The PDK used here is IHP SG13G2 with a modified .lib file: the timing, capacitance and power values were changed, while the .lef, .gds and wire RC files are unchanged. All results below are for the modified .lib, and differ from what the original PDK gives.

==> config.mk <==
export PLATFORM = ihp-sg13g2
export DESIGN_NAME = carfield_domain_pwr_seq
export DESIGN_NICKNAME = d
export VERILOG_FILES = /design/src/rtl/carfield_domain_pwr_seq.sv
export SDC_FILE = /design/constraint.sdc
export NUM_CORES = 1
export LEC_CHECK = 0
export ABC_AREA = 1
export ABC_CLOCK_PERIOD_IN_PS = 2250
export BUFFER_PORTS_ARGS = -buffer_cell sg13g2_buf_2
export CAP_MARGIN = 10
export CORE_MARGIN = 24
export CORE_UTILIZATION = 52
export CTS_BUF_LIST = sg13g2_buf_16
export DETAILED_ROUTE_END_ITERATION = 6
export LIB_FILES = /design/modified/sg13g2_stdcell_typ_1p20V_25C.lib
export PLACE_DENSITY = 0.85
export SYNTH_ARGS = -nofsm -noshare
export SYNTH_HDL_FRONTEND = slang
export SYNTH_SLANG_ARGS = --single-unit
==> constraint.sdc <==
create_clock -name clk_i -period 2.25 [get_ports clk_i]
set_clock_uncertainty 0.2 [all_clocks]
set_input_delay 0.225 -clock clk_i [delete_from_list [all_inputs] [get_ports clk_i]]
set_output_delay 0.225 -clock clk_i [all_outputs]
set_load 0.1 [all_outputs]
==> src/rtl/carfield_domain_pwr_seq.sv <==
// carfield_domain_pwr_seq
//
// Clock/reset/isolation sequencer for the Carfield clock domains. Each domain
// has a clock enable, an active-low reset and an isolation enable. Power-on and
// power-off follow a fixed order, with cycle counts you can set per request.
// After reset, a boot scan powers up the domains in DefaultOnMask, lowest
// index first.
//
// Ports:
//   clk_i, rst_ni     clock, asynchronous active-low reset
//   req_valid_i       request valid; held by the requester until accepted
//   req_ready_o       high only when idle
//   req_idx_i         target domain
//   req_on_i          1 = power on, 0 = power off
//   settle_cycles_i   clock-settle cycles S, latched on acceptance
//   hold_cycles_i     reset-hold cycles H, latched on acceptance
//   clk_en_o          per-domain clock enable
//   rst_no            per-domain reset, active low
//   iso_o             per-domain isolation, 1 = isolated
//   status_o          per-domain "fully on" (clk_en & rst_n & ~iso)
//   busy_o            sequencer not idle
//   done_o            one-cycle pulse when a request completes
//   done_idx_o        domain of the most recent done/err pulse
//   err_o             one-cycle pulse for an out-of-range request index
module carfield_domain_pwr_seq #(
    parameter int unsigned              NumDomains    = 4,
    parameter int unsigned              CntWidth      = 8,
    parameter logic [NumDomains-1:0]    DefaultOnMask = NumDomains'(1),
    parameter logic [CntWidth-1:0]      DefaultSettle = CntWidth'(8),
    parameter logic [CntWidth-1:0]      DefaultHold   = CntWidth'(4),
    parameter int unsigned              IdxWidth      = (NumDomains > 1) ? $clog2(NumDomains) : 1
) (
    input  logic                  clk_i,
    input  logic                  rst_ni,
    input  logic                  req_valid_i,
    output logic                  req_ready_o,
    input  logic [IdxWidth-1:0]   req_idx_i,
    input  logic                  req_on_i,
    input  logic [CntWidth-1:0]   settle_cycles_i,
    input  logic [CntWidth-1:0]   hold_cycles_i,
    output logic [NumDomains-1:0] clk_en_o,
    output logic [NumDomains-1:0] rst_no,
    output logic [NumDomains-1:0] iso_o,
    output logic [NumDomains-1:0] status_o,
    output logic                  busy_o,
    output logic                  done_o,
    output logic [IdxWidth-1:0]   done_idx_o,
    output logic                  err_o
);

    typedef enum logic [2:0] {
        StScan,
        StIdle,
        StOnClk,
        StOnRst,
        StOffIso,
        StOffRst
    } state_e;

    state_e                state;
    logic [CntWidth-1:0]   cnt;
    logic [CntWidth-1:0]   hold;
    logic [IdxWidth-1:0]   cur_idx;
    logic [NumDomains-1:0] pending;
    logic                  boot;
    logic [NumDomains-1:0] clk_en;
    logic [NumDomains-1:0] dom_rst_n;
    logic [NumDomains-1:0] iso;
    logic                  done;
    logic                  err;
    logic [IdxWidth-1:0]   done_idx;

    logic [NumDomains-1:0] dom_on;
    logic [NumDomains-1:0] dom_off;
    logic                  req_invalid;
    logic                  req_redundant;
    logic [IdxWidth-1:0]   scan_idx;

    assign dom_on  = clk_en & dom_rst_n & ~iso;
    assign dom_off = ~clk_en & ~dom_rst_n & iso;

    assign req_invalid   = (32'(req_idx_i) >= NumDomains);
    // Only meaningful when the index is in range; qualified by req_invalid below.
    assign req_redundant = req_on_i ? dom_on[req_idx_i] : dom_off[req_idx_i];

    // Lowest set bit of the boot-pending mask.
    always_comb begin
        scan_idx = '0;
        for (int i = int'(NumDomains) - 1; i >= 0; i--) begin
            if (pending[i]) begin
                scan_idx = IdxWidth'(i);
            end
        end
    end

    always_ff @(posedge clk_i or negedge rst_ni) begin
        if (!rst_ni) begin
            state     <= StScan;
            cnt       <= '0;
            hold      <= '0;
            cur_idx   <= '0;
            pending   <= DefaultOnMask;
            boot      <= 1'b0;
            clk_en    <= '0;
            dom_rst_n <= '0;
            iso       <= '1;
            done      <= 1'b0;
            err       <= 1'b0;
            done_idx  <= '0;
        end else begin
            done <= 1'b0;
            err  <= 1'b0;
            case (state)
                StScan: begin
                    if (pending == '0) begin
                        state <= StIdle;
                    end else begin
                        pending[scan_idx] <= 1'b0;
                        cur_idx           <= scan_idx;
                        boot              <= 1'b1;
                        clk_en[scan_idx]  <= 1'b1;
                        cnt               <= DefaultSettle;
                        hold              <= DefaultHold;
                        state             <= StOnClk;
                    end
                end
                StIdle: begin
                    if (req_valid_i) begin
                        boot <= 1'b0;
                        if (req_invalid) begin
                            err      <= 1'b1;
                            done_idx <= req_idx_i;
                        end else if (req_redundant) begin
                            done     <= 1'b1;
                            done_idx <= req_idx_i;
                        end else begin
                            cur_idx <= req_idx_i;
                            hold    <= hold_cycles_i;
                            if (req_on_i) begin
                                clk_en[req_idx_i] <= 1'b1;
                                cnt               <= settle_cycles_i;
                                state             <= StOnClk;
                            end else begin
                                iso[req_idx_i] <= 1'b1;
                                state          <= StOffIso;
                            end
                        end
                    end
                end
                StOnClk: begin
                    if (cnt == '0) begin
                        dom_rst_n[cur_idx] <= 1'b1;
                        cnt                <= hold;
                        state              <= StOnRst;
                    end else begin
                        cnt <= cnt - CntWidth'(1);
                    end
                end
                StOnRst: begin
                    if (cnt == '0) begin
                        iso[cur_idx] <= 1'b0;
                        // Boot power-ons go back to the scan and stay silent.
                        if (boot) begin
                            state <= StScan;
                        end else begin
                            done     <= 1'b1;
                            done_idx <= cur_idx;
                            state    <= StIdle;
                        end
                    end else begin
                        cnt <= cnt - CntWidth'(1);
                    end
                end
                StOffIso: begin
                    dom_rst_n[cur_idx] <= 1'b0;
                    cnt                <= hold;
                    state              <= StOffRst;
                end
                StOffRst: begin
                    if (cnt == '0) begin
                        clk_en[cur_idx] <= 1'b0;
                        done            <= 1'b1;
                        done_idx        <= cur_idx;
                        state           <= StIdle;
                    end else begin
                        cnt <= cnt - CntWidth'(1);
                    end
                end
                default: begin
                    state <= StScan;
                end
            endcase
        end
    end

    assign req_ready_o = (state == StIdle);
    assign busy_o      = (state != StIdle);
    assign clk_en_o    = clk_en;
    assign rst_no      = dom_rst_n;
    assign iso_o       = iso;
    assign status_o    = dom_on;
    assign done_o      = done;
    assign err_o       = err;
    assign done_idx_o  = done_idx;

endmodule

==> ihp-sg13g2_excerpts/config.mk <==
# From ihp-sg13g2/config.mk (excerpt)
# A value set with ?= is a default, which the design's own settings replace.
export DONT_USE_CELLS += \
sg13g2_lgcp_1 \
sg13g2_sighold \
sg13g2_slgcp_1 \
sg13g2_dfrbp_2
export IO_PLACER_V ?= Metal2
export IO_PLACER_H ?= Metal3
export MIN_ROUTING_LAYER    ?= Metal2
export MAX_ROUTING_LAYER    ?= Metal5
==> ihp-sg13g2_excerpts/tech.lef <==
# From ihp-sg13g2/lef/sg13g2_tech.lef (excerpt)
LAYER Metal2
  TYPE ROUTING ;
  DIRECTION VERTICAL ;
  PITCH 0.48 ;
  WIDTH 0.20 ;
END Metal2
LAYER Metal3
  TYPE ROUTING ;
  DIRECTION HORIZONTAL ;
  PITCH 0.42 ;
  WIDTH 0.20 ;
END Metal3
LAYER Metal4
  TYPE ROUTING ;
  DIRECTION VERTICAL ;
  PITCH 0.48 ;
  WIDTH 0.20 ;
END Metal4
LAYER Metal5
  TYPE ROUTING ;
  DIRECTION HORIZONTAL ;
  PITCH 0.42 ;
  WIDTH 0.20 ;
END Metal5
# From ihp-sg13g2/lef/sg13g2_stdcell.lef (excerpt)
SITE CoreSite
  CLASS CORE ;
  SIZE 0.48 BY 3.78 ;
END CoreSite
==> ihp-sg13g2_excerpts/setRC.tcl <==
# From ihp-sg13g2/setRC.tcl (excerpt)
# Resistance in kohm and capacitance in pF, per um of wire. Final timing uses extracted values instead.
set_layer_rc -layer Metal2 -resistance 2.53519E-03 -capacitance 1.69121E-04
set_layer_rc -layer Metal3 -resistance 1.54329E-03 -capacitance 1.82832E-04
set_layer_rc -layer Metal4 -resistance 6.31424E-04 -capacitance 1.66454E-04
set_layer_rc -layer Metal5 -resistance 6.84051E-04 -capacitance 8.57431E-05
set_wire_rc -signal -resistance 2.07259E-03 -capacitance 1.73072E-04
set_wire_rc -clock -resistance 2.48603E-03 -capacitance 1.44812E-04
==> ihp-sg13g2_excerpts/modified/cells.lib <==
/* modified .lib: these are not the original PDK's values */
/* Excerpt of the modified library that the flow read. Cells: for some kinds of gate, the type with
   the most total area after synthesis of run 1. It also covers part of the worst setup path after
   layout of run 1. Some of that path's arcs have their delay table, with only the index points near
   the path's slews and loads. Of an arc's conditions, only those that set its delay on the path are
   kept. Further tables are examples, with their first few index points only. Other cells,
   attributes and tables are omitted. */
/* /design/modified/sg13g2_stdcell_typ_1p20V_25C.lib (modified) */
library (sg13g2_stdcell_typ_1p20V_25C) {
  delay_model : table_lookup;
  capacitive_load_unit (1,pf);
  leakage_power_unit : "1pW";
  time_unit : "1ns";
  voltage_unit : "1V";
  input_threshold_pct_fall : 50;
  input_threshold_pct_rise : 50;
  nom_voltage : 1.2;
  output_threshold_pct_fall : 50;
  output_threshold_pct_rise : 50;
  slew_lower_threshold_pct_fall : 20;
  slew_lower_threshold_pct_rise : 20;
  slew_upper_threshold_pct_fall : 80;
  slew_upper_threshold_pct_rise : 80;
  power_lut_template (POWER_7x7ds1) {
    variable_1 : input_transition_time;
    variable_2 : total_output_net_capacitance;
  }
  lu_table_template (TIMING_DELAY_7x7ds1) {
    variable_1 : input_net_transition;
    variable_2 : total_output_net_capacitance;
  }
  power_lut_template (passive_POWER_7x1ds1) {
    variable_1 : input_transition_time;
  }
  cell (sg13g2_a21oi_1) {
    area : 9.072;
    cell_leakage_power : 239.257;
    pin (Y) {
      direction : "output";
      function : "!((A1*A2)+B1)";
      max_capacitance : 0.3;
      timing () {
        related_pin : "A1";
        timing_sense : negative_unate;
        timing_type : combinational;
        cell_rise (TIMING_DELAY_7x7ds1) {
          index_1 ("0.0186, 0.0966");
          index_2 ("0.001, 0.0234");
          values ( \
            "0.0680198, 0.259119", \
            "0.105339, 0.306185" \
          );
        }
      }
    }
    pin (A1) {
      direction : "input";
      capacitance : 0.0030742;
    }
    pin (A2) {
      direction : "input";
      capacitance : 0.00311048;
    }
    pin (B1) {
      direction : "input";
      capacitance : 0.00293586;
    }
  }
  cell (sg13g2_buf_1) {
    area : 7.2576;
    cell_leakage_power : 130.174;
    pin (X) {
      direction : "output";
      function : "A";
      max_capacitance : 0.3;
      timing () {
        related_pin : "A";
        timing_sense : positive_unate;
        timing_type : combinational;
        cell_fall (TIMING_DELAY_7x7ds1) {
          index_1 ("0.0186, 0.0966, 0.174, 0.3294");
          index_2 ("0.001, 0.0234, 0.039");
          values ( \
            "0.0584951, 0.119759, 0.158479", \
            "0.0948842, 0.157771, 0.196564", \
            "0.117017, 0.181445, 0.220359", \
            "0.147325, 0.215994, 0.254803" \
          );
        }
      }
    }
    pin (A) {
      direction : "input";
      capacitance : 0.00210495;
    }
  }
  cell (sg13g2_dfrbpq_1) {
    area : 48.9888;
    cell_leakage_power : 1179.29;
    pin (Q) {
      direction : "output";
      function : "IQ";
      max_capacitance : 0.3;
      timing () {
        related_pin : "CLK";
        timing_sense : non_unate;
        timing_type : rising_edge;
        cell_fall (TIMING_DELAY_7x7ds1) {
          index_1 ("0.0186, 0.0966");
          index_2 ("0.001, 0.0234");
          values ( \
            "0.149656, 0.202844", \
            "0.186137, 0.239447" \
          );
        }
      }
    }
    pin (CLK) {
      direction : "input";
      capacitance : 0.00232653;
      internal_power () {
        rise_power (passive_POWER_7x1ds1) {
          index_1 ("0.0186, 0.0966, 0.174");
          values ( \
            "0.0153551, 0.0148181, 0.0148548" \
          );
        }
      }
    }
    pin (D) {
      direction : "input";
      capacitance : 0.00119248;
    }
    pin (RESET_B) {
      direction : "input";
      capacitance : 0.00427279;
    }
    ff (IQ,IQN) {
      clear : "RESET_B'";
      clocked_on : "CLK";
      next_state : "D";
    }
  }
  cell (sg13g2_inv_1) {
    area : 5.4432;
    cell_leakage_power : 110.256;
    pin (Y) {
      direction : "output";
      function : "!(A)";
      max_capacitance : 0.3;
      timing () {
        related_pin : "A";
        timing_sense : negative_unate;
        timing_type : combinational;
        cell_rise (TIMING_DELAY_7x7ds1) {
          index_1 ("0.0186, 0.0966");
          index_2 ("0.001, 0.0234");
          values ( \
            "0.0353713, 0.146023", \
            "0.0685134, 0.219092" \
          );
        }
      }
      internal_power () {
        related_pin : "A";
        rise_power (POWER_7x7ds1) {
          index_1 ("0.0186, 0.0966, 0.174");
          index_2 ("0.001, 0.0234, 0.039");
          values ( \
            "0.00144245, 0.0018549, 0.00184923", \
            "0.00144202, 0.00162531, 0.00169813", \
            "0.00161633, 0.00157239, 0.00161639" \
          );
        }
      }
    }
    pin (A) {
      direction : "input";
      capacitance : 0.00272408;
    }
  }
  cell (sg13g2_nand2_1) {
    area : 7.2576;
    cell_leakage_power : 117.806;
    pin (Y) {
      direction : "output";
      function : "!(A*B)";
      max_capacitance : 0.3;
    }
    pin (A) {
      direction : "input";
      capacitance : 0.00245304;
    }
    pin (B) {
      direction : "input";
      capacitance : 0.0025314;
    }
  }
  cell (sg13g2_nand3_1) {
    area : 9.072;
    pin (Y) {
      direction : "output";
      function : "!(A*B*C)";
      max_capacitance : 0.3;
      timing () {
        related_pin : "B";
        timing_sense : negative_unate;
        timing_type : combinational;
        cell_fall (TIMING_DELAY_7x7ds1) {
          index_1 ("0.0966, 0.174");
          index_2 ("0.001, 0.0234");
          values ( \
            "0.141156, 0.397056", \
            "0.171658, 0.453208" \
          );
        }
      }
    }
    pin (A) {
      direction : "input";
      capacitance : 0.0024478;
    }
    pin (B) {
      direction : "input";
      capacitance : 0.00255807;
    }
    pin (C) {
      direction : "input";
      capacitance : 0.00253229;
    }
  }
  cell (sg13g2_nor2_1) {
    area : 7.2576;
    cell_leakage_power : 157.555;
    pin (Y) {
      direction : "output";
      function : "!(A+B)";
      max_capacitance : 0.3;
    }
    pin (A) {
      direction : "input";
      capacitance : 0.00255417;
    }
    pin (B) {
      direction : "input";
      capacitance : 0.00245201;
    }
  }
  cell (sg13g2_nor2_2) {
    area : 10.8864;
    pin (Y) {
      direction : "output";
      function : "!(A+B)";
      max_capacitance : 0.3;
      timing () {
        related_pin : "B";
        timing_sense : negative_unate;
        timing_type : combinational;
        cell_rise (TIMING_DELAY_7x7ds1) {
          index_1 ("0.0186, 0.0966, 0.174");
          index_2 ("0.001, 0.0234");
          values ( \
            "0.0462807, 0.147983", \
            "0.0768615, 0.198531", \
            "0.0925975, 0.240803" \
          );
        }
      }
    }
    pin (A) {
      direction : "input";
      capacitance : 0.00487479;
    }
    pin (B) {
      direction : "input";
      capacitance : 0.00470763;
    }
  }
  cell (sg13g2_o21ai_1) {
    area : 9.072;
    cell_leakage_power : 227.952;
    pin (Y) {
      direction : "output";
      function : "!((A1+A2)*B1)";
      max_capacitance : 0.3;
      timing () {
        related_pin : "B1";
        timing_sense : negative_unate;
        timing_type : combinational;
        when : "(!A1 * A2)";
        cell_rise (TIMING_DELAY_7x7ds1) {
          index_1 ("0.0186, 0.0966");
          index_2 ("0.001, 0.0234");
          values ( \
            "0.0259492, 0.102824", \
            "0.0494921, 0.145783" \
          );
        }
      }
      internal_power () {
        related_pin : "B1";
        rise_power (POWER_7x7ds1) {
          index_1 ("0.0186, 0.0966, 0.174");
          index_2 ("0.001, 0.0234, 0.039");
          values ( \
            "0.00132913, 0.00173218, 0.0017262", \
            "0.00120876, 0.00154695, 0.00157753", \
            "0.00132513, 0.00143342, 0.00154043" \
          );
        }
      }
    }
    pin (A1) {
      direction : "input";
      capacitance : 0.00313554;
    }
    pin (A2) {
      direction : "input";
      capacitance : 0.00310676;
    }
    pin (B1) {
      direction : "input";
      capacitance : 0.00298496;
    }
  }
  cell (sg13g2_tielo) {
    area : 7.2576;
    cell_leakage_power : 73.467;
    pin (L_LO) {
      direction : "output";
      function : "0";
    }
  }
  cell (sg13g2_xnor2_1) {
    area : 14.5152;
    cell_leakage_power : 288.255;
    pin (Y) {
      direction : "output";
      function : "!(A^B)";
      max_capacitance : 0.3;
      timing () {
        related_pin : "A";
        timing_sense : non_unate;
        timing_type : combinational;
        cell_rise (TIMING_DELAY_7x7ds1) {
          index_1 ("0.0186, 0.0966, 0.174");
          index_2 ("0.001, 0.0234");
          values ( \
            "0.0886656, 0.303856", \
            "0.133559, 0.35629", \
            "0.161447, 0.401578" \
          );
        }
      }
    }
    pin (A) {
      direction : "input";
      capacitance : 0.00522826;
    }
    pin (B) {
      direction : "input";
      capacitance : 0.00473213;
    }
  }
}
Results with the modified .lib:
---- Use of the excerpt's cells after synthesis of run 1 ----
cells by type
  library cell      number  area of all instances (µm²)
  dfrbpq_1          41      2,008.5
  o21ai_1           106     961.6
  inv_1             69      375.6
  nand2_1           38      275.8
  nor2_1            34      246.8
  nand3_1           20      181.4
  a21oi_1           12      108.9
  buf_1             7       50.8
  xnor2_1           3       43.5
  nor2_2            2       21.8
  tielo             1       7.3
  other types (11)  25      286.7
  all cells         358     4,568.7

---- Worst setup path after layout of run 1, arc by arc ----
With extracted wires. A load is pins plus wire; the timer also models wire resistance, so a delay can differ from the table's value at that load.
start of the path
  kind .................................... reg-to-reg
  launch clock arrival .................... 0.1797 ns
arcs
  library cell  timing arc  edges         input wire delay (ns)  input slew (ns)  load (pF)  arc delay (ns)  arrival at the output (ns)
  dfrbpq_1      CLK -> Q    rise -> fall  0.0000                 0.0257           0.0180     0.1933          0.3730
  nor2_2        B -> Y      fall -> rise  0.0001                 0.0612           0.0109     0.1127          0.4858
  nand3_1       B -> Y      rise -> fall  0.0001                 0.0993           0.0090     0.2340          0.7199
  nor3_2        A -> Y      fall -> rise  0.0001                 0.1928           0.0061     0.2029          0.9229
  nand3_1       A -> Y      rise -> fall  0.0000                 0.1264           0.0055     0.1903          1.1133
  buf_2         A -> X      fall -> fall  0.0000                 0.1495           0.0191     0.1540          1.2673
  buf_1         A -> X      fall -> fall  0.0004                 0.0495           0.0255     0.1399          1.4077
  o21ai_1       B1 -> Y     fall -> rise  0.0004                 0.0946           0.0109     0.0913          1.4994
  nand3_1       C -> Y      rise -> fall  0.0002                 0.1445           0.0038     0.1986          1.6982
  buf_1         A -> X      fall -> fall  0.0000                 0.1515           0.0165     0.1546          1.8528
  o21ai_1       A2 -> Y     fall -> rise  0.0003                 0.0685           0.0067     0.1176          1.9707
at the end point
  data arrival time ....................... 1.9708 ns
  data required time ...................... 2.0923 ns
  slack ................................... 0.1215 ns

Results with the modified .lib:
==> metrics.txt, run 1 <==
Metal2 wire length=5360 um; TritonCTS clock tree=built; power density over the cells=780 nW/um2; portion of synthesized cell area occupied by the leading cell type=44.0%; XOR/XNOR share of the synthesized area=1.59%; floorplan core area=8490 um2; maximum frequency from static timing analysis=470 MHz; Port Buffer Count=42; mean post-synth cell area=12.8 um2; cell area after synthesis=4570 um2; gpl congestion=0.505; area grow syn2layout=24.6%; diodes inserted=0; WP data arrival=1970 ps; max-slew violation total from the final report=0; placed insts=423; I/O pins=44; Max Buffers Root-to-Sink=2; final std cells w/o fill=446; Final Cycle Share=94.6%; Peak VDD IR=0.00624 V; n_taps=0; number of rows created at floorplan=24; final hold slack=56.1 ps; Die Span Y=142 um; half-perimeter wire length after placement=8100 um; sort of element at the end of the critical path=register; layout cell share with drive strength beyond 1=17.9%; required time worst endpoint=2090 ps; power consumption=4.44 mW; largest cells by area after synthesis=sg13g2_dfrbpq_1 44%, sg13g2_o21ai_1 21%, sg13g2_inv_1 8.2%; Worst Setup Path Type=register to register; total global routing overflow=0; level count of the clock H-tree=3; post-synth cell types=22; clk slew on worst S/H paths=30 ps; clock network latency to the later pin of the worst-skew pair=180 ps; Die Wd=142 um; initial cell density of the core=53.8%; largest family of logic cells by synthesized area=compound AO/OA/AOI/OAI gates; total of warnings raised by yosys=1; pins over their fanout limit=0; relative slew slack=79.6%; gate count of the mapped netlist=358; routed wire length=10400 um; shortest clock period the worst path allows after layout=2130 ps; largest net degree at the start of global routing=9; Root Driver=sg13g2_buf_16; run status=finished, final reports clean; antenna violations before repair=0; first drt pass iteration count=4; post-layout util=67.0%; DRT antenna net count=0; cell type with the highest aggregate area in the netlist=sg13g2_dfrbpq_1; nets=463; average via count per standard cell=6.08; share of synthesized area spent on multiplexers=0%; WL Metal3=4270 um; total via count in the routed design=2711; first-pass GRT wire length=16100 um; launching element type of the critical path=register; fillcell total=420; Worst Path Max Fanout=4; share of synthesized area occupied by flip-flops and latches=44.0%; Metal4 Routed Length=700 um; Highest Signal Layer=Metal5; final setup violating endpoints=0; simple-gate portion of the synthesized area=20.5%; DR iter-0 viols=252; Compound-Gate Fraction of Synth Area=23.7%; DRC errors left=0; type of the most critical hold path=input pin to register; Routed wire per std cell=23.2 um; Post-Synthesis Net Count=380; RSZ-0062 raised after global routing=true; Num Clock Sinks=41; area of the die=20100 um2; Hold Violations, Final=0; via count of the first global-routing pass=2552; register bit total from synthesis=41; aggregate global-route resource usage=7.29%; leakage power total=307 nW; slew at the pin with the worst max-slew slack=511 ps; number of buffers created by CTS=9; number of max-cap violations=0
[worst max-delay path, cell delays in order (launching register included)]
cell and delay, ps:
sg13g2_dfrbpq_1 190, sg13g2_nor2_2 110, sg13g2_nand3_1 230, sg13g2_nor3_2 200
sg13g2_nand3_1 190, sg13g2_buf_2 150, sg13g2_buf_1 140, sg13g2_o21ai_1 90
sg13g2_nand3_1 200, sg13g2_buf_1 150, sg13g2_o21ai_1 120
[synth_stat cells]
master           count
sg13g2_nand2_1      38
sg13g2_nand3_1      20
sg13g2_tielo         1
sg13g2_nor2b_1       4
sg13g2_xnor2_1       3
sg13g2_xor2_1        2
sg13g2_nand4_1       1
sg13g2_nand3b_1      2
sg13g2_nor4_1        1
sg13g2_a21oi_1      12
sg13g2_nor3_2        1
sg13g2_inv_4         1
sg13g2_nand2_2       5
sg13g2_buf_8         1
sg13g2_inv_1        69
sg13g2_nor2_1       34
sg13g2_o21ai_1     106
sg13g2_nor3_1        6
sg13g2_nor2_2        2
sg13g2_dfrbpq_1     41
sg13g2_a221oi_1      1
sg13g2_buf_1         7
[layer usage]
metal / track usage [%] / vias to the layer above
Metal3: 10.3 / 122
Metal2: 19.8 / 1220
Metal5: 0 / -
Metal4: 0.257 / 2
Metal1: - / 1367
[repair_timing]
| action | in CTS | in global routing |
|---|---|---|
| endpoints found under the setup margin | 11 | 26 |
| gates resized for setup | 0 | 7 |
| hold buffers | 0 | 0 |
| setup buffers | 1 | 6 |
| pin swaps | 1 | 11 |
[kinds of logic after synthesis]
group,after synthesis
DFF,41
xor gates and xnor gates,5
buffers and inverters,78
other,1
and+or+nand+nor,114
AOI/OAI and AO/OA,119
[final cells by class]
type	instances	area [um2]	share of cell area (%)
clock inverter	7	38.1	0.669
timing repair buffer	80	688	12.1
inverter	70	414	7.27
sequential	41	2010	35.4
tie	1	7.26	0.128
multi-input combinational	238	2120	37.3
clock buffer	9	408	7.17
[flip-flops by register name, indices dropped and copies added (netlist names)]
signal	flops
cur_idx	2
boot	1
clk_en_o	4
hold	8
done_o	1
cnt	8
state	3
rst_no	4
pending	4
done_idx_o	2
iso_o	4
[cell usage in the layout, fill, tap and decap left out, types with 3 or more instances in the layout]
cell type,count
sg13g2_a21oi_1,12
sg13g2_buf_1,32
sg13g2_buf_16,9
sg13g2_buf_2,46
sg13g2_dfrbpq_1,39
sg13g2_inv_1,71
sg13g2_inv_4,3
sg13g2_nand2_1,36
sg13g2_nand2_2,7
sg13g2_nand3_1,20
sg13g2_nor2_1,31
sg13g2_nor2_2,5
sg13g2_nor2b_1,4
sg13g2_nor3_1,4
sg13g2_nor3_2,3
sg13g2_o21ai_1,106
sg13g2_xnor2_1,3
[path summary, 6_finish.rpt]
path | startpoint | endpoint | slack (ps) | cells after the start
worst max-delay path | cnt[0]$_DFFE_PN0P_ | state[1]$_DFFE_PN0P_ | 120 | 10
worst min-delay path | hold_cycles_i[2] | hold[2]$_DFFE_PN0P_ | 60 | 3
worst max register to register | cnt[0]$_DFFE_PN0P_ | state[1]$_DFFE_PN0P_ | 120 | 10
worst min register to register | done_idx_o[1]$_DFFE_PN0P_ | done_idx_o[1]$_DFFE_PN0P_ | 80 | 2
max in group asynchronous | rst_ni | iso_o[2]$_DFFE_PN1P_ | 1200 | 3
min in group asynchronous | rst_ni | cnt[4]$_DFFE_PN0P_ | 90 | 1
[metrics by stage]
step / TNS (ps) / worst slack, ps / cell area [um2]
CTS: 0 / 15.0 / 5620
detailed placement: -110 / -31.8 / 5160
global placement: -4.58 / -4.58 / 5160
global route: -890 / -90.1 / 5690
floorplan: -6840 / -317 / 4620
finish: 0 / 121 / 5690
[report_power, final]
part / internal (mW) / switching (mW) / total (mW)
Clock: 0.513 / 0.233 / 0.747
Combinational: 0.467 / 1.21 / 1.68
Sequential: 1.88 / 0.132 / 2.02
Total: 2.86 / 1.57 / 4.44
Power figures use the tool's default switching activity.
==> run 2: changes to the inputs <==
- CORE_ASPECT_RATIO: default -> 2
Results with the modified .lib:
==> run 2 against run 1 <==
Net effect: first-iteration DRC count up 0.40%; non-clock buffer count is 7 higher; hold slack improved by 4.6 ps; worst setup slack improved by 17 ps; sequential cell count unchanged; via count rose by 1.9%; clock-buffer cell count did not move; maximum frequency up 0.79%; critical path depth grew 1; sequential share of layout area fell by 0.40 points; design area increased by 1.1%; critical endpoint is now cnt[1]$_DFFE_PN0P_; largest power group unchanged; highest routed layer is now Metal4.
==> metrics.txt, run 2 (same netlist as run 1, synthesis figures left out) <==
run status=finished, final reports clean (unchanged); Hold Violations, Final=0 (unchanged); fillcell total=443 (was 420); number of max-cap violations=0 (unchanged); Die Wd=114 um (was 142 um); gpl congestion=0.536 (was 0.505); Final Cycle Share=93.9% (was 94.6%); aggregate global-route resource usage=7.39% (was 7.29%); area of the die=20600 um2 (was 20100 um2); registers with the most flip-flops=cnt x8, hold x8 (unchanged); Routed wire per std cell=23.8 um (was 23.2 um); number of rows created at floorplan=34 (was 24); sort of element at the end of the critical path=register (unchanged); commonest cells after routing, fill and taps aside=106 x sg13g2_o21ai_1, 73 x sg13g2_inv_1, 46 x sg13g2_buf_2 (was 106 x sg13g2_o21ai_1, 71 x sg13g2_inv_1, 46 x sg13g2_buf_2); maximum frequency from static timing analysis=474 MHz (was 470 MHz); level count of the clock H-tree=3 (unchanged); flop-to-flop setup slack=140 ps (was 120 ps); number of buffers created by CTS=9 (unchanged); r2r worst-path depth=11 (was 10); RSZ-0062 raised after global routing=true (unchanged); Metal4 Routed Length=1240 um (was 700 um); DRC errors left=0 (unchanged); Worst Setup Path Type=register to register (unchanged); critical-path cell list=inv_1 -> nand3_1 -> nor3_2 -> nand3_1 -> buf_2 -> o21ai_1 -> nor2_2 -> inv_4 -> buf_8 -> nand2_1 -> o21ai_1 (was nor2_2 -> nand3_1 -> nor3_2 -> nand3_1 -> buf_2 -> buf_1 -> o21ai_1 -> nand3_1 -> buf_1 -> o21ai_1); I/O pins=44 (unchanged); most common library cell in the layout ignoring fill and taps=sg13g2_o21ai_1 (unchanged); TritonCTS clock tree=built (unchanged); routed wire length=10800 um (was 10400 um); WL Metal3=3680 um (was 4270 um); required time worst endpoint=2100 ps (was 2090 ps); Sequential Area=2010 um2 (unchanged); first-pass GRT wire length=16500 um (was 16100 um); floorplan core area=8510 um2 (was 8490 um2); area used by multi-input combinational logic=2140 um2 (was 2120 um2); final setup violating endpoints=0 (unchanged); Die Span Y=181 um (was 142 um); Worst Path Max Fanout=8 (was 4); Port Buffer Count=42 (unchanged); Reg2Reg Launch Point=cnt[2]$_DFFE_PN0P_ (was cnt[0]$_DFFE_PN0P_); Buf+Inv Stages, Crit Path=4 (was 3); final std cells w/o fill=453 (was 446); Num Clock Sinks=41 (unchanged); diodes inserted=0 (unchanged); average via count per standard cell=6.10 (was 6.08); end of the worst register-to-register path=cnt[1]$_DFFE_PN0P_ (was state[1]$_DFFE_PN0P_); n_taps=0 (unchanged); power consumption=4.46 mW (was 4.44 mW); DRT antenna net count=0 (unchanged); Root Driver=sg13g2_buf_16 (unchanged); final hold slack=60.7 ps (was 56.1 ps); via count of the first global-routing pass=2506 (was 2552); Peak VDD IR=0.00971 V (was 0.00624 V); nets=470 (was 463); largest net degree at the start of global routing=9 (unchanged); last element of the critical path=cnt[1]$_DFFE_PN0P_ (was state[1]$_DFFE_PN0P_); initial cell density of the core=53.7% (was 53.8%); shortest clock period the worst path allows after layout=2110 ps (was 2130 ps); total global routing overflow=0 (unchanged); WP data arrival=1960 ps (was 1970 ps); leakage power total=296 nW (was 307 nW); Max Buffers Root-to-Sink=2 (unchanged); total via count in the routed design=2762 (was 2711); clk slew on worst S/H paths=20 ps (was 30 ps); critical path's largest stage delay=260 ps (was 230 ps); setup tns final=0 ps (unchanged); Metal2 wire length=5860 um (was 5360 um); stages on the worst setup path=11 (was 10); launching element type of the critical path=register (unchanged); Post-CTS Hold Fix Bufs=0 (unchanged); area grow syn2layout=26.0% (was 24.6%); layout cell share with drive strength beyond 1=17.9% (about the same); critical-path cell with the highest stage delay=sg13g2_nand3_1 (unchanged); power density over the cells=775 nW/um2 (was 780 nW/um2); max-slew violation total from the final report=0 (unchanged); pins over their fanout limit=0 (unchanged); first drt pass iteration count=4 (unchanged); CP delay by family, top=simple AND/OR/NAND/NOR gates (unchanged); first element of the critical path=cnt[2]$_DFFE_PN0P_ (was cnt[0]$_DFFE_PN0P_); relative slew slack=79.1% (was 79.6%); half-perimeter wire length after placement=8660 um (was 8100 um); placed insts=428 (was 423); type of the most critical hold path=input pin to async pin (was input pin to register); antenna violations before repair=0 (unchanged); clock network latency to the later pin of the worst-skew pair=180 ps (about the same); slew at the pin with the worst max-slew slack=524 ps (was 511 ps); DR iter-0 viols=253 (was 252)
-- run 2: changes by cell type in the layout (fill, tap and decap cells not counted) --
cell / previous run / this run
sg13g2_inv_1: 71 / 73
sg13g2_buf_1: 32 / 39
sg13g2_inv_2: 2 / 0
sg13g2_nand2_2: 7 / 6
sg13g2_nor4_2: 0 / 1
sg13g2_nand2_1: 36 / 37
sg13g2_nor4_1: 1 / 0
sg13g2_nor2_1: 31 / 28
sg13g2_nor2_2: 5 / 8
-- run 2: timing repair --
action,CTS,global route
gates resized for setup,0,9
setup endpoints to repair,1,31
setup buffers,3,6
pin swaps,1,8
-- run 2: routing by layer --
| metal | vias to the layer above | part of all wire (%) | track usage (%) |
|---|---|---|---|
| Metal1 | 1394 | - | - |
| Metal2 | 1202 | 54 | 21.3 |
| Metal3 | 166 | 34 | 8.71 |
| Metal4 | 0 | 12 | 0.870 |
| Metal5 | - | 0 | 0 |
-- run 2: power by group --
part | switching (mW) | total, mW | internal [mW]
sequential | 0.142 | 2.03 | 1.88
clock | 0.221 | 0.734 | 0.513
combinational | 1.23 | 1.70 | 0.479
total | 1.59 | 4.46 | 2.88
-- run 2: worst min path at each step --
stage	to	slack, ps
after floorplan	pending[1]$_DFFE_PN0P_	70
after global placement	done_idx_o[0]$_DFFE_PN0P_	70
after detailed placement	done_idx_o[1]$_DFFE_PN0P_	80
after CTS	hold[3]$_DFFE_PN0P_	40
after global routing	done_idx_o[0]$_DFFE_PN0P_	50
final	done_idx_o[1]$_DFFE_PN0P_	60
-- run 2: worst reg2reg max path, stage by stage (launching register included) --
cell and delay [ps]:
sg13g2_dfrbpq_1 190, sg13g2_inv_1 120, sg13g2_nand3_1 260, sg13g2_nor3_2 230, sg13g2_nand3_1 170, sg13g2_buf_2 170
sg13g2_o21ai_1 140, sg13g2_nor2_2 130, sg13g2_inv_4 110, sg13g2_buf_8 120, sg13g2_nand2_1 90, sg13g2_o21ai_1 60
-- run 2: final cells by class --
class	count	share of cell area [%]
clock buffer	9	7.09
clock inverter	7	0.662
inverter	70	7.12
multi-input combinational	238	37.2
sequential	41	35.0
tie	1	0.126
timing repair buffer	87	12.8
-- run 2: per-stage QoR --
stage	instance area (um2)	worst slack [ps]	util, %
6_report	5760	138	67.6
5_1_grt	5760	-6.81	67.6
4_1_cts	5670	66.2	66.6
3_5_place_dp	5200	-21.1	61.1
3_3_place_gp	5200	80.4	61.1
2_1_floorplan	4620	-317	-
==> run 3: changes to the inputs <==
- PLACE_DENSITY: 0.85 -> 0.87
Results with the modified .lib:
==> run 3 against run 2 <==
Net effect: power up 1.7%; sequential share of layout area down 0.18 points; maximum frequency down 2.3%; non-clock buffer count up 4; design area up 0.69%; utilization up 0.47 points; critical path type unchanged; largest cell class unchanged; largest power group unchanged.
==> metrics.txt, run 3 (same netlist as run 1, synthesis figures left out) <==
run status=finished, final reports clean (unchanged); switching power summed over all nets=1.64 mW (was 1.59 mW); number of max-cap violations=0 (unchanged); half-perimeter wire length after placement=9330 um (was 8660 um); Post-CTS Hold Fix Bufs=0 (unchanged); Peak VDD IR=0.00628 V (was 0.00971 V); final setup violating endpoints=0 (unchanged); leakage power total=294 nW (was 296 nW); TritonCTS clock tree=built (unchanged); sort of element at the end of the critical path=register (unchanged); clock network latency to the later pin of the worst-skew pair=180 ps (about the same); total via count in the routed design=2890 (was 2762); cell type with the highest occurrence count on the critical path=sg13g2_o21ai_1; flop-to-flop setup slack=90 ps (was 140 ps); WL Metal3=3810 um (was 3680 um); most common library cell in the layout ignoring fill and taps=sg13g2_o21ai_1 (unchanged); type of the most critical hold path=input pin to async pin (unchanged); total global routing overflow=0 (unchanged); nets=474 (was 470); number of buffers created by CTS=9 (unchanged); portion of total power attributed to combinational logic=38.9% (was 38.2%); gpl congestion=0.576 (was 0.536); largest net degree at the start of global routing=9 (unchanged); Root Driver=sg13g2_buf_16 (unchanged); Clock Power Share=16.3% (was 16.5%); clk slew on worst S/H paths=20 ps (about the same); first-pass GRT wire length=17600 um (was 16500 um); DR iter-0 viols=313 (was 253); critical-path cell list=nor2_2 -> nand3_1 -> nor3_2 -> buf_1 -> nand2_1 -> o21ai_1 -> buf_2 -> a21oi_1 -> nor2_1 -> o21ai_1 (was inv_1 -> nand3_1 -> nor3_2 -> nand3_1 -> buf_2 -> o21ai_1 -> nor2_2 -> inv_4 -> buf_8 -> nand2_1 -> o21ai_1); Num Clock Sinks=41 (unchanged); pins over their fanout limit=0 (unchanged); registers with the most flip-flops=cnt x8, hold x8 (unchanged); critical path's largest stage delay=270 ps (was 260 ps); diodes inserted=0 (unchanged); Die Span Y=181 um (unchanged); Die Wd=114 um (unchanged); launching element type of the critical path=register (unchanged); setup tns final=0 ps (unchanged); CP delay by family, top=simple AND/OR/NAND/NOR gates (unchanged); area grow syn2layout=26.9% (was 26.0%); critical-path cell with the highest stage delay=sg13g2_nand3_1 (unchanged); Hold Violations, Final=0 (unchanged); Routed wire per std cell=25.4 um (was 23.8 um); first drt pass iteration count=4 (unchanged); average via count per standard cell=6.32 (was 6.10); power density over the cells=783 nW/um2 (was 775 nW/um2); sequential share of power=44.8% (was 45.4%); internal power contribution=2.90 mW (was 2.88 mW); max-slew violation total from the final report=0 (unchanged); Worst Setup Path Type=register to register (unchanged); commonest cells after routing, fill and taps aside=106 x sg13g2_o21ai_1, 71 x sg13g2_inv_1, 45 x sg13g2_buf_2 (was 106 x sg13g2_o21ai_1, 73 x sg13g2_inv_1, 46 x sg13g2_buf_2); I/O pins=44 (unchanged); fillcell total=442 (was 443); crit path setup slack, layout=88.2 ps (was 138 ps); Final Cycle Share=96.1% (was 93.9%); initial cell density of the core=53.7% (unchanged); antenna violations before repair=0 (unchanged); routed wire length=11600 um (was 10800 um); aggregate global-route resource usage=8.03% (was 7.39%); Sw Ratio=36.0% (was 35.6%); maximum frequency from static timing analysis=463 MHz (was 474 MHz); via count of the first global-routing pass=2573 (was 2506); Metal2 wire length=6460 um (was 5860 um); required time worst endpoint=2100 ps (about the same); post-place setup slack=76.2 ps (was -21.1 ps); DRC errors left=0 (unchanged); Port Buffer Count=42 (unchanged); WP data arrival=2010 ps (was 1960 ps); shortest clock period the worst path allows after layout=2160 ps (was 2110 ps); power consumption=4.54 mW (was 4.46 mW); Metal4 Routed Length=1320 um (was 1240 um); DRT antenna net count=0 (unchanged); area of the die=20600 um2 (unchanged); slew at the pin with the worst max-slew slack=318 ps (was 524 ps); Buf+Inv Stages, Crit Path=2 (was 4); number of rows created at floorplan=34 (unchanged); Worst Path Max Fanout=6 (was 8); Max Buffers Root-to-Sink=2 (unchanged); level count of the clock H-tree=3 (unchanged); n_taps=0 (unchanged); floorplan core area=8510 um2 (unchanged); relative slew slack=87.3% (was 79.1%); layout cell share with drive strength beyond 1=18.2% (was 17.9%)
-- run 3: power groups by stage --
stage          combinational [mW]  sequential (mW)  clock [mW]
2_1_floorplan               0.946             2.25           0
3_3_place_gp                 1.59             2.02           0
3_5_place_dp                 1.64             2.03           0
4_1_cts                      1.65             2.03       0.747
5_1_grt                      1.91             2.06       0.779
6_report                     1.76             2.04       0.740
-- run 3: timing repair --
item | in CTS | in global routing
resized for setup | 0 | 17
setup endpoints to repair | 0 | 16
setup buffers | 0 | 7
-- run 3: final cells by class --
cell class	count	area [um2]	share of cell area (%)
Clock buffer	9	408	7.04
Clock inverter	7	38.1	0.657
Inverter	70	414	7.14
Multi-Input combinational cell	238	2140	36.9
Sequential cell	41	2020	34.8
Tie cell	1	7.26	0.125
Timing Repair Buffer	91	775	13.4
-- run 3: path summary, 6_finish.rpt --
kind | start | endpoint | cells after the start
worst min register to register | done_idx_o[1]$_DFFE_PN0P_ | done_idx_o[1]$_DFFE_PN0P_ | 2
max in group asynchronous | rst_ni | pending[2]$_DFFE_PN0P_ | 3
worst max-delay path | cnt[1]$_DFFE_PN0P_ | cnt[6]$_DFFE_PN0P_ | 10
worst min-delay path | rst_ni | iso_o[0]$_DFFE_PN1P_ | 1
worst max register to register | cnt[1]$_DFFE_PN0P_ | cnt[6]$_DFFE_PN0P_ | 10
min in group clk_i | hold_cycles_i[0] | hold[0]$_DFFE_PN0P_ | 3
-- run 3: layer usage --
layer | vias up | global-route usage, % | part of all wire (%)
Metal1 | 1392 | - | -
Metal2 | 1308 | 23.7 | 56
Metal3 | 190 | 9.11 | 33
Metal4 | 0 | 0.893 | 11
Metal5 | - | 0 | 0
-- run 3: through the flow --
| stage | instances | hold slack [ps] | cell area, um2 | utilization, % |
|---|---|---|---|---|
| 2_1_floorplan | 358 | 72.0 | 4620 | - |
| 3_3_place_gp | 434 | 72.2 | 5220 | 61.4 |
| 3_5_place_dp | 434 | 80.4 | 5220 | 61.4 |
| 4_1_cts | 450 | 46.5 | 5670 | 66.6 |
| 5_1_grt | 457 | 52.9 | 5800 | 68.1 |
| 6_report | 457 | 60.5 | 5800 | 68.1 |
